==> src/rtl/mt_err_pkg.sv <==
// Shared constants for the MT error-register file: error bit positions and the
// mask of bits the drive/formatter logic actually implements.
package mt_err_pkg;

  localparam int unsigned MT_ERR_ILF    = 0;
  localparam int unsigned MT_ERR_ILR    = 1;
  localparam int unsigned MT_ERR_RMR    = 2;
  localparam int unsigned MT_ERR_PAR    = 3;
  localparam int unsigned MT_ERR_FMTE   = 4;
  localparam int unsigned MT_ERR_DPAR   = 5;
  localparam int unsigned MT_ERR_INCVPE = 6;
  localparam int unsigned MT_ERR_PEFLRC = 7;
  localparam int unsigned MT_ERR_NSG    = 8;
  localparam int unsigned MT_ERR_FCE    = 9;
  localparam int unsigned MT_ERR_CSIMT  = 10;
  localparam int unsigned MT_ERR_NEF    = 11;
  localparam int unsigned MT_ERR_DTE    = 12;
  localparam int unsigned MT_ERR_OPI    = 13;
  localparam int unsigned MT_ERR_UNS    = 14;
  localparam int unsigned MT_ERR_CORCRC = 15;

  localparam logic [15:0] MT_ERR_IMPL_MASK = 16'h7A3F;

  // Unit index width; never narrower than one bit so single-unit builds still have a port.
  function automatic int unsigned mt_err_unit_w(int unsigned num_units);
    return (num_units > 1) ? $clog2(num_units) : 1;
  endfunction

endpackage

==> src/rtl/mt_err_unit.sv <==
// State for one drive unit: sticky error register, first-error capture,
// saturating set-event counter and zero-to-nonzero attention pulse.
module mt_err_unit
  import mt_err_pkg::*;
#(
  parameter int unsigned          WIDTH     = 16,
  parameter int unsigned          CNT_W     = 8,
  parameter logic [WIDTH-1:0]     IMPL_MASK = WIDTH'(MT_ERR_IMPL_MASK)
) (
  input  logic             clk_i,
  input  logic             rst_i,
  input  logic             set_hit_i,
  input  logic [WIDTH-1:0] set_mask_i,
  input  logic [WIDTH-1:0] clr_mask_i,
  input  logic             dclr_hit_i,
  output logic [WIDTH-1:0] er_o,
  output logic [WIDTH-1:0] first_o,
  output logic [CNT_W-1:0] cnt_o,
  output logic             atten_o
);

  logic [WIDTH-1:0] er_q, er_d;
  logic [WIDTH-1:0] first_q, first_d;
  logic [CNT_W-1:0] cnt_q, cnt_d;
  logic             atten_q, atten_d;

  always_comb begin
    // Set is applied after clear so a new error is never lost to a same-cycle clear.
    er_d = ((er_q & ~clr_mask_i) | (set_hit_i ? set_mask_i : '0)) & IMPL_MASK;

    first_d = first_q;
    if ((er_q == '0) && set_hit_i) begin
      first_d = set_mask_i;
    end else if (er_d == '0) begin
      first_d = '0;
    end

    cnt_d = cnt_q;
    if (dclr_hit_i) begin
      cnt_d = set_hit_i ? CNT_W'(1) : '0;
    end else if (set_hit_i && (cnt_q != '1)) begin
      cnt_d = cnt_q + CNT_W'(1);
    end

    atten_d = (er_q == '0) && (er_d != '0);
  end

  always_ff @(posedge clk_i) begin
    if (rst_i) begin
      er_q    <= '0;
      first_q <= '0;
      cnt_q   <= '0;
      atten_q <= 1'b0;
    end else begin
      er_q    <= er_d;
      first_q <= first_d;
      cnt_q   <= cnt_d;
      atten_q <= atten_d;
    end
  end

  assign er_o    = er_q;
  assign first_o = first_q;
  assign cnt_o   = cnt_q;
  assign atten_o = atten_q;

endmodule

==> src/rtl/mt_err_file.sv <==
// Per-drive MT error-register file: decodes set/drive-clear/W1C traffic to each
// unit and presents a registered read port for the register-bus decoder.
module mt_err_file
  import mt_err_pkg::*;
#(
  parameter int unsigned      WIDTH     = 16,
  parameter int unsigned      NUM_UNITS = 8,
  parameter logic [WIDTH-1:0] IMPL_MASK = WIDTH'(MT_ERR_IMPL_MASK),
  parameter int unsigned      CNT_W     = 8,
  localparam int unsigned     UW        = mt_err_unit_w(NUM_UNITS)
) (
  input  logic                 clk,
  input  logic                 rst,
  input  logic                 init,
  input  logic                 set_valid,
  input  logic [UW-1:0]        set_unit,
  input  logic [WIDTH-1:0]     set_bits,
  input  logic                 dclr_valid,
  input  logic [UW-1:0]        dclr_unit,
  input  logic                 wr_valid,
  input  logic [UW-1:0]        wr_unit,
  input  logic [WIDTH-1:0]     wr_data,
  input  logic [UW-1:0]        rd_unit,
  output logic [WIDTH-1:0]     rd_data,
  output logic [WIDTH-1:0]     rd_first,
  output logic [CNT_W-1:0]     rd_count,
  output logic [NUM_UNITS-1:0] err_any,
  output logic [NUM_UNITS-1:0] atten
);

  logic             clr_all;
  logic [WIDTH-1:0] set_mask;
  logic             set_any;

  logic [WIDTH-1:0] er    [NUM_UNITS];
  logic [WIDTH-1:0] first [NUM_UNITS];
  logic [CNT_W-1:0] cnt   [NUM_UNITS];

  assign clr_all  = rst | init;
  assign set_mask = set_bits & IMPL_MASK;
  // A set touching only unimplemented bits is a non-event.
  assign set_any  = set_valid && (set_mask != '0);

  for (genvar u = 0; u < NUM_UNITS; u++) begin : g_unit
    logic             set_hit;
    logic             dclr_hit;
    logic             wr_hit;
    logic [WIDTH-1:0] clr_mask;

    assign set_hit  = set_any && (set_unit == UW'(u));
    assign dclr_hit = dclr_valid && (dclr_unit == UW'(u));
    assign wr_hit   = wr_valid && (wr_unit == UW'(u));
    assign clr_mask = (dclr_hit ? '1 : '0) | (wr_hit ? wr_data : '0);

    mt_err_unit #(
      .WIDTH     (WIDTH),
      .CNT_W     (CNT_W),
      .IMPL_MASK (IMPL_MASK)
    ) u_unit (
      .clk_i      (clk),
      .rst_i      (clr_all),
      .set_hit_i  (set_hit),
      .set_mask_i (set_mask),
      .clr_mask_i (clr_mask),
      .dclr_hit_i (dclr_hit),
      .er_o       (er[u]),
      .first_o    (first[u]),
      .cnt_o      (cnt[u]),
      .atten_o    (atten[u])
    );

    assign err_any[u] = |er[u];
  end

  logic [WIDTH-1:0] rd_data_q, rd_data_d;
  logic [WIDTH-1:0] rd_first_q, rd_first_d;
  logic [CNT_W-1:0] rd_count_q, rd_count_d;

  // Indices with no matching unit fall through to zero.
  always_comb begin
    rd_data_d  = '0;
    rd_first_d = '0;
    rd_count_d = '0;
    for (int u = 0; u < NUM_UNITS; u++) begin
      if (rd_unit == UW'(u)) begin
        rd_data_d  = er[u];
        rd_first_d = first[u];
        rd_count_d = cnt[u];
      end
    end
  end

  always_ff @(posedge clk) begin
    if (clr_all) begin
      rd_data_q  <= '0;
      rd_first_q <= '0;
      rd_count_q <= '0;
    end else begin
      rd_data_q  <= rd_data_d;
      rd_first_q <= rd_first_d;
      rd_count_q <= rd_count_d;
    end
  end

  assign rd_data  = rd_data_q;
  assign rd_first = rd_first_q;
  assign rd_count = rd_count_q;

endmodule
==> config.mk <==
export PLATFORM = ihp-sg13g2
export DESIGN_NAME = mt_err_file
export DESIGN_NICKNAME = d
export VERILOG_FILES = /design/src/rtl/mt_err_pkg.sv /design/src/rtl/mt_err_unit.sv /design/src/rtl/mt_err_file.sv
export SDC_FILE = /design/constraint.sdc
export NUM_CORES = 1
export LEC_CHECK = 0
export ABC_CLOCK_PERIOD_IN_PS = 1200
export BUFFER_PORTS_ARGS = -buffer_cell sg13g2_buf_2
export CAP_MARGIN = 5
export CORE_UTILIZATION = 58
export CTS_CLUSTER_SIZE = 8
export DETAILED_ROUTE_END_ITERATION = 10
export PLACE_DENSITY = 0.78
export SYNTH_ARGS = -nofsm -noshare
export SYNTH_HDL_FRONTEND = slang
export SYNTH_SLANG_ARGS = --single-unit
==> constraint.sdc <==
create_clock -name clk -period 1.2 [get_ports clk]
set_input_delay 0.06 -clock clk [delete_from_list [all_inputs] [get_ports clk]]
set_output_delay 0.06 -clock clk [all_outputs]
set_load 0.01 [all_outputs]
* After elaboration in Yosys (flattened, before gate mapping)
Index checks and enable logic that the tools add are counted.
Word-level totals: bits in registers 288, logic and storage cells 304
Cells by class: eq/ne operators 36, bitwise logic cells 33, reductions and logical operators 103, $add $sub $neg 8, multiplexer cells 88
Operators by type and width (count):
- two-way mux 15 bit | 50
- logical NOT 16 bit | 16
- OR 15 bit | 16
- two-way mux 8 bit | 24
- nonzero test 16 bit | 9
- OR reduction 16 bit | 8
- bitwise AND 15 bit | 8
- NOT 15 bit | 8
- two-way mux 16 bit | 6
- adder 8 x 1 -> 8 bit, second input constant | 8
- != test 8 bit, second input constant | 8
- logical AND 1 bit | 49
- equality test 3 bit, second input constant | 16
- nonzero test 2 bit | 16
- equality test 3 x 2 -> 1 bit, second input constant | 8
- equality test 3 x 1 -> 1 bit, second input constant | 4
- logical NOT 3 bit | 4
- two-way mux 1 bit | 8
- OR reduction 8 bit | 1
- OR 1 bit | 1

* Depth between registers and ports, before layout
depth in word-level cells 10, depth in mapped cells 11

* Hierarchy
A second synthesis with hierarchy kept.
Second synthesis, totals: cells, all modules 2071, area, all modules 34534.9 um^2
By module, submodules not included:
- mt_err_unit | instances 8, sequential area each 1763.6 um^2, cells an instance 182, area each 3062.6 um^2
- mt_err_file | instances 1, sequential area each 1959.6 um^2, cells an instance 615, area each 10034.1 um^2

* Worst setup path before layout
No wires, ideal clock.
path type flip-flop to flip-flop, from reg g_unit[5].u_unit.er_q[5], to reg g_unit[5].u_unit.first_q[13], data required time 1.074 ns, arrival time 1.046 ns, period minus slack after synthesis 1.173 ns, path buffers 2, cell stages (with the launch flop) 9, setup slack 0.027 ns, cell sequence dfrbpq_1 nor4_1 nand3_1 nor4_1 and2_1 buf_8 buf_16 nand2_1 o21ai_1
Between the ends: cells in the longest elaborated chain, start to end 4, elaborated cells on any way between the ends 7
Ends and longest elaborated chain:
- start: declaration | RTL line mt_err_unit.sv:22 | logic [WIDTH-1:0] er_q, er_d;
- start signal: assignment | RTL line mt_err_unit.sv:55 | er_q <= er_d;
- bitwise AND 15 bit | RTL line mt_err_unit.sv:29 | er_d = ((er_q & ~clr_mask_i) | (set_hit_i ? set_mask_i : '0)) & IMPL_MASK;
- OR 15 bit | RTL line mt_err_unit.sv:29
- logical NOT 16 bit | RTL line mt_err_unit.sv:34 | end else if (er_d == '0) begin
- nonzero test 2 bit (no line)
- end signal: assignment | RTL line mt_err_unit.sv:56 | first_q <= first_d;
- end: declaration | RTL line mt_err_unit.sv:23 | logic [WIDTH-1:0] first_q, first_d;
Parallel ways exist; a longest one is shown, timed or not. A chain may end at the register's enable or synchronous reset.

* Final worst setup path
from reg g_unit[0].u_unit.er_q[3], to reg g_unit[0].u_unit.first_q[14]
Between the ends: cells in the longest elaborated chain, start to end 4, elaborated cells on any way between the ends 7
Ends and longest elaborated chain (RTL line):
- start: declaration | mt_err_unit.sv:22
- start signal: assignment | mt_err_unit.sv:55
- bitwise AND 15 bit | mt_err_unit.sv:29
- OR 15 bit | mt_err_unit.sv:29
- logical NOT 16 bit | mt_err_unit.sv:34
- nonzero test 2 bit (no line)
- end signal: assignment | mt_err_unit.sv:56
- end: declaration | mt_err_unit.sv:23
Parallel ways exist; a longest one is shown, timed or not.

==> metrics.cfg <==
[power]
pwr_density_cell_mw_per_mm2=561
p_leak_nw=1130
ir_drop_v=0.0266

[clocking]
cts_tree=built
cts_max_path_buffers=3
htreeDepth=3
cts.root.buffer_cell=buf_8
clock-sinks=278
clk_pin_slew_ns=0.03
numCtsBuffers=44
clock_latency_ns=0.32

[cells_and_area]
nets=2956
antenna_cells=0
nFillCells=2111
areaGrowthSynthToFinish_pct=31.1
final_cell_mix=buf_1 (523), tiehi (278), dfrbpq_1 (248)
mostFrequentLayoutCell=buf_1
final_layout_size_suffix_gt1_share_pct=18.1
final_cell_count_no_fill=2910

[timing]
rsz0062_at_grt=true
timing.final.crit_share_pct=121
slew_violations=0
setup_violations=87
skew_ns=0.0166
whs_ns=0.0756
timing.final.ws_setup_ns=-0.251
clock.fmax_ghz=0.689
finalHoldViolCount=0
drv_fanout=0
worstMarginPinSlew_ns=0.332
maxSlewHeadroom_pct=86.8
fin_crit_ns=1.45

[job]
max-cap-violations=0

[global_route]
grt_overflow=0
grt_pass1_wl_um=139000
antenna_found_initial=0
grt_max_degree=9
first_global_vias=18040
grt_usage_pct=16.9

[drt]
drcViolationCount=0
viasPerCell=6.82
wl_per_cell_um=33.4
ant_nets=0
drt_iter0_drc=2466
wirelength_um=97300
drtPass1Iterations=5
vias=19860

[worst_hold_path]
hold_path.class=input port to flop
holdCritStartpoint=set_bits[14]

[die]
start_util_pct=58.7
tap_cells=0
ioPinCount=106
num_rows=61
die_h_um=268
design.die.area_mm2=0.0716
core_mm2=0.0535
die_w_um=268

[yosys]
synth_area_leaders=dfrbpq_1 (43%), a22oi_1 (6.6%), nand3_1 (5.2%)
syn_avg_cell_area_um2=15.6
syn_inst=2011
ys_ff_latch=278
synthDistinctLibCells=42
synth_top_cell_by_area=dfrbpq_1
yosysWarningCount=1
synthesis.area_mm2=0.0314
synth_flop_cell=dfrbpq_1
synth_top_area_share_pct=43.4
synth-seq-area-share_pct=43.4

[critical_path]
cp_common_cell=buf_1
worst_path_max_delay_cell=nand4_1
startpoint=g_unit[0].u_unit.er_o[3]
crit_path_end_kind=flop
crit_path_start_kind=flop
reg2reg_from=g_unit[0].u_unit.er_o[3]
cpPeakStageDelay_ns=0.25
worstPathRequired_ns=1.37
crit_arrival_ns=1.62
setup.worst_path.class=flop to flop
worstPathCellList=buf_1, inv_1, a21oi_1, a22oi_1, nand4_1, nor4_2, buf_8, buf_1, o21ai_1
cp_max_fo=7

[outcome]
outcome=finished, violations left
violations=setup timing

[placement]
post-dp-hpwl_um=71500
gp_congestion=0.678
placed_cells=2765
io_buffers=85

==> critical path, delay by kind of cell, from the launching register on <==
family | cells | cell delay, ns
buf+inv | 4 | 0.35
flops | 1 | 0.20
simple gates | 2 | 0.44
compound gates | 3 | 0.32
==> synth_stat cells, drive strengths merged (2+ instances only) <==
library cell and number:
nand2b 6, or3 4, and3 78, and4 7
a221oi 43, or4 2, nand3b 5, or2 3
inv 80, mux2 2, nor2 201, nand2 127
o21ai 78, dfrbpq 278, xnor2 14, nand4 120
nor4 43, nor3 44, and2 83, a21o 2
xor2 26, a22oi 190, nand3 179, a21oi 60
buf 317, nor2b 17
==> cell families after synthesis <==
logic type / count (synthesis) / synth area share [%]
flip-flops: 278 / 43.4
multiplexers: 2 / 0.116
buffers and inverters: 397 / 14.6
AO/OA/AOI/OAI: 373 / 12.7
other: 2 / 0.0463
XOR/XNOR: 40 / 1.85
AND/OR/NAND/NOR: 919 / 27.3
==> path summary, 6_finish.rpt <==
check	to	cells past startpoint	slack, ns
max	g_unit[0].u_unit.first_o[14]	9	-0.25
min reg2reg	g_unit[5].u_unit.first_o[1]	2	0.31
min	g_unit[5].u_unit.first_o[14]	4	0.08
max reg2reg	g_unit[0].u_unit.first_o[14]	9	-0.25
==> layout make-up <==
cell class	count	area, um^2	share of cell area [%]
Sequential cell	278	13700	33.3
Multi-Input combinational cell	1334	13500	32.8
Timing Repair Buffer	880	9340	22.7
Tie cell	288	2090	5.09
Clock buffer	49	2030	4.93
Inverter	80	479	1.17
Clock inverter	1	7.26	0.0177
==> metal layers <==
layer   up-vias  GRT usage, %  routed length (um)
Metal2     8829          41.0               41700
Metal3     2080          24.6               38500
Metal1     8814             -                   -
Metal5        -         0.172                1110
Metal4      137          4.18               16000
==> where the power goes <==
| group | internal, W | switching [W] |
|---|---|---|
| Sequential | 0.0126 | 0.0000270 |
| Clock | 0.00538 | 0.00290 |
| Combinational | 0.000895 | 0.00122 |
| Total | 0.0189 | 0.00415 |
==> stage by stage <==
step / total power [W] / TNS, ns / setup slack, ns / utilization, % / cell area (um^2)
floorplan: 0.0138 / 0 / 0.0274 / - / 33400
global placement: 0.0144 / -29.67 / -0.424 / 69.0 / 36900
detailed placement: 0.0145 / -36.04 / -0.466 / 69.0 / 36900
CTS: 0.0228 / -5.45 / -0.178 / 75.5 / 40400
global route: 0.0235 / -17.18 / -0.297 / 76.9 / 41100
finish: 0.0230 / -12.65 / -0.251 / 76.9 / 41100
==> state kept, by name (all words and copies together), names as in the netlist <==
signal and count:
g_unit.u_unit.atten_o 8, g_unit.u_unit.cnt_o 64, g_unit.u_unit.er_o 88, g_unit.u_unit.first_o 88, rd_count 8, rd_data 11
rd_first 11
==> what timing repair did <==
item / 4_1_cts / 5_1_grt
hold buffers: 0 / 0
resized for setup: 141 / 94
setup endpoints to repair: 100 / 120
pin swaps: 100 / 92
setup buffers: 74 / 37
Note: power is estimated with default switching activity, not from simulation.
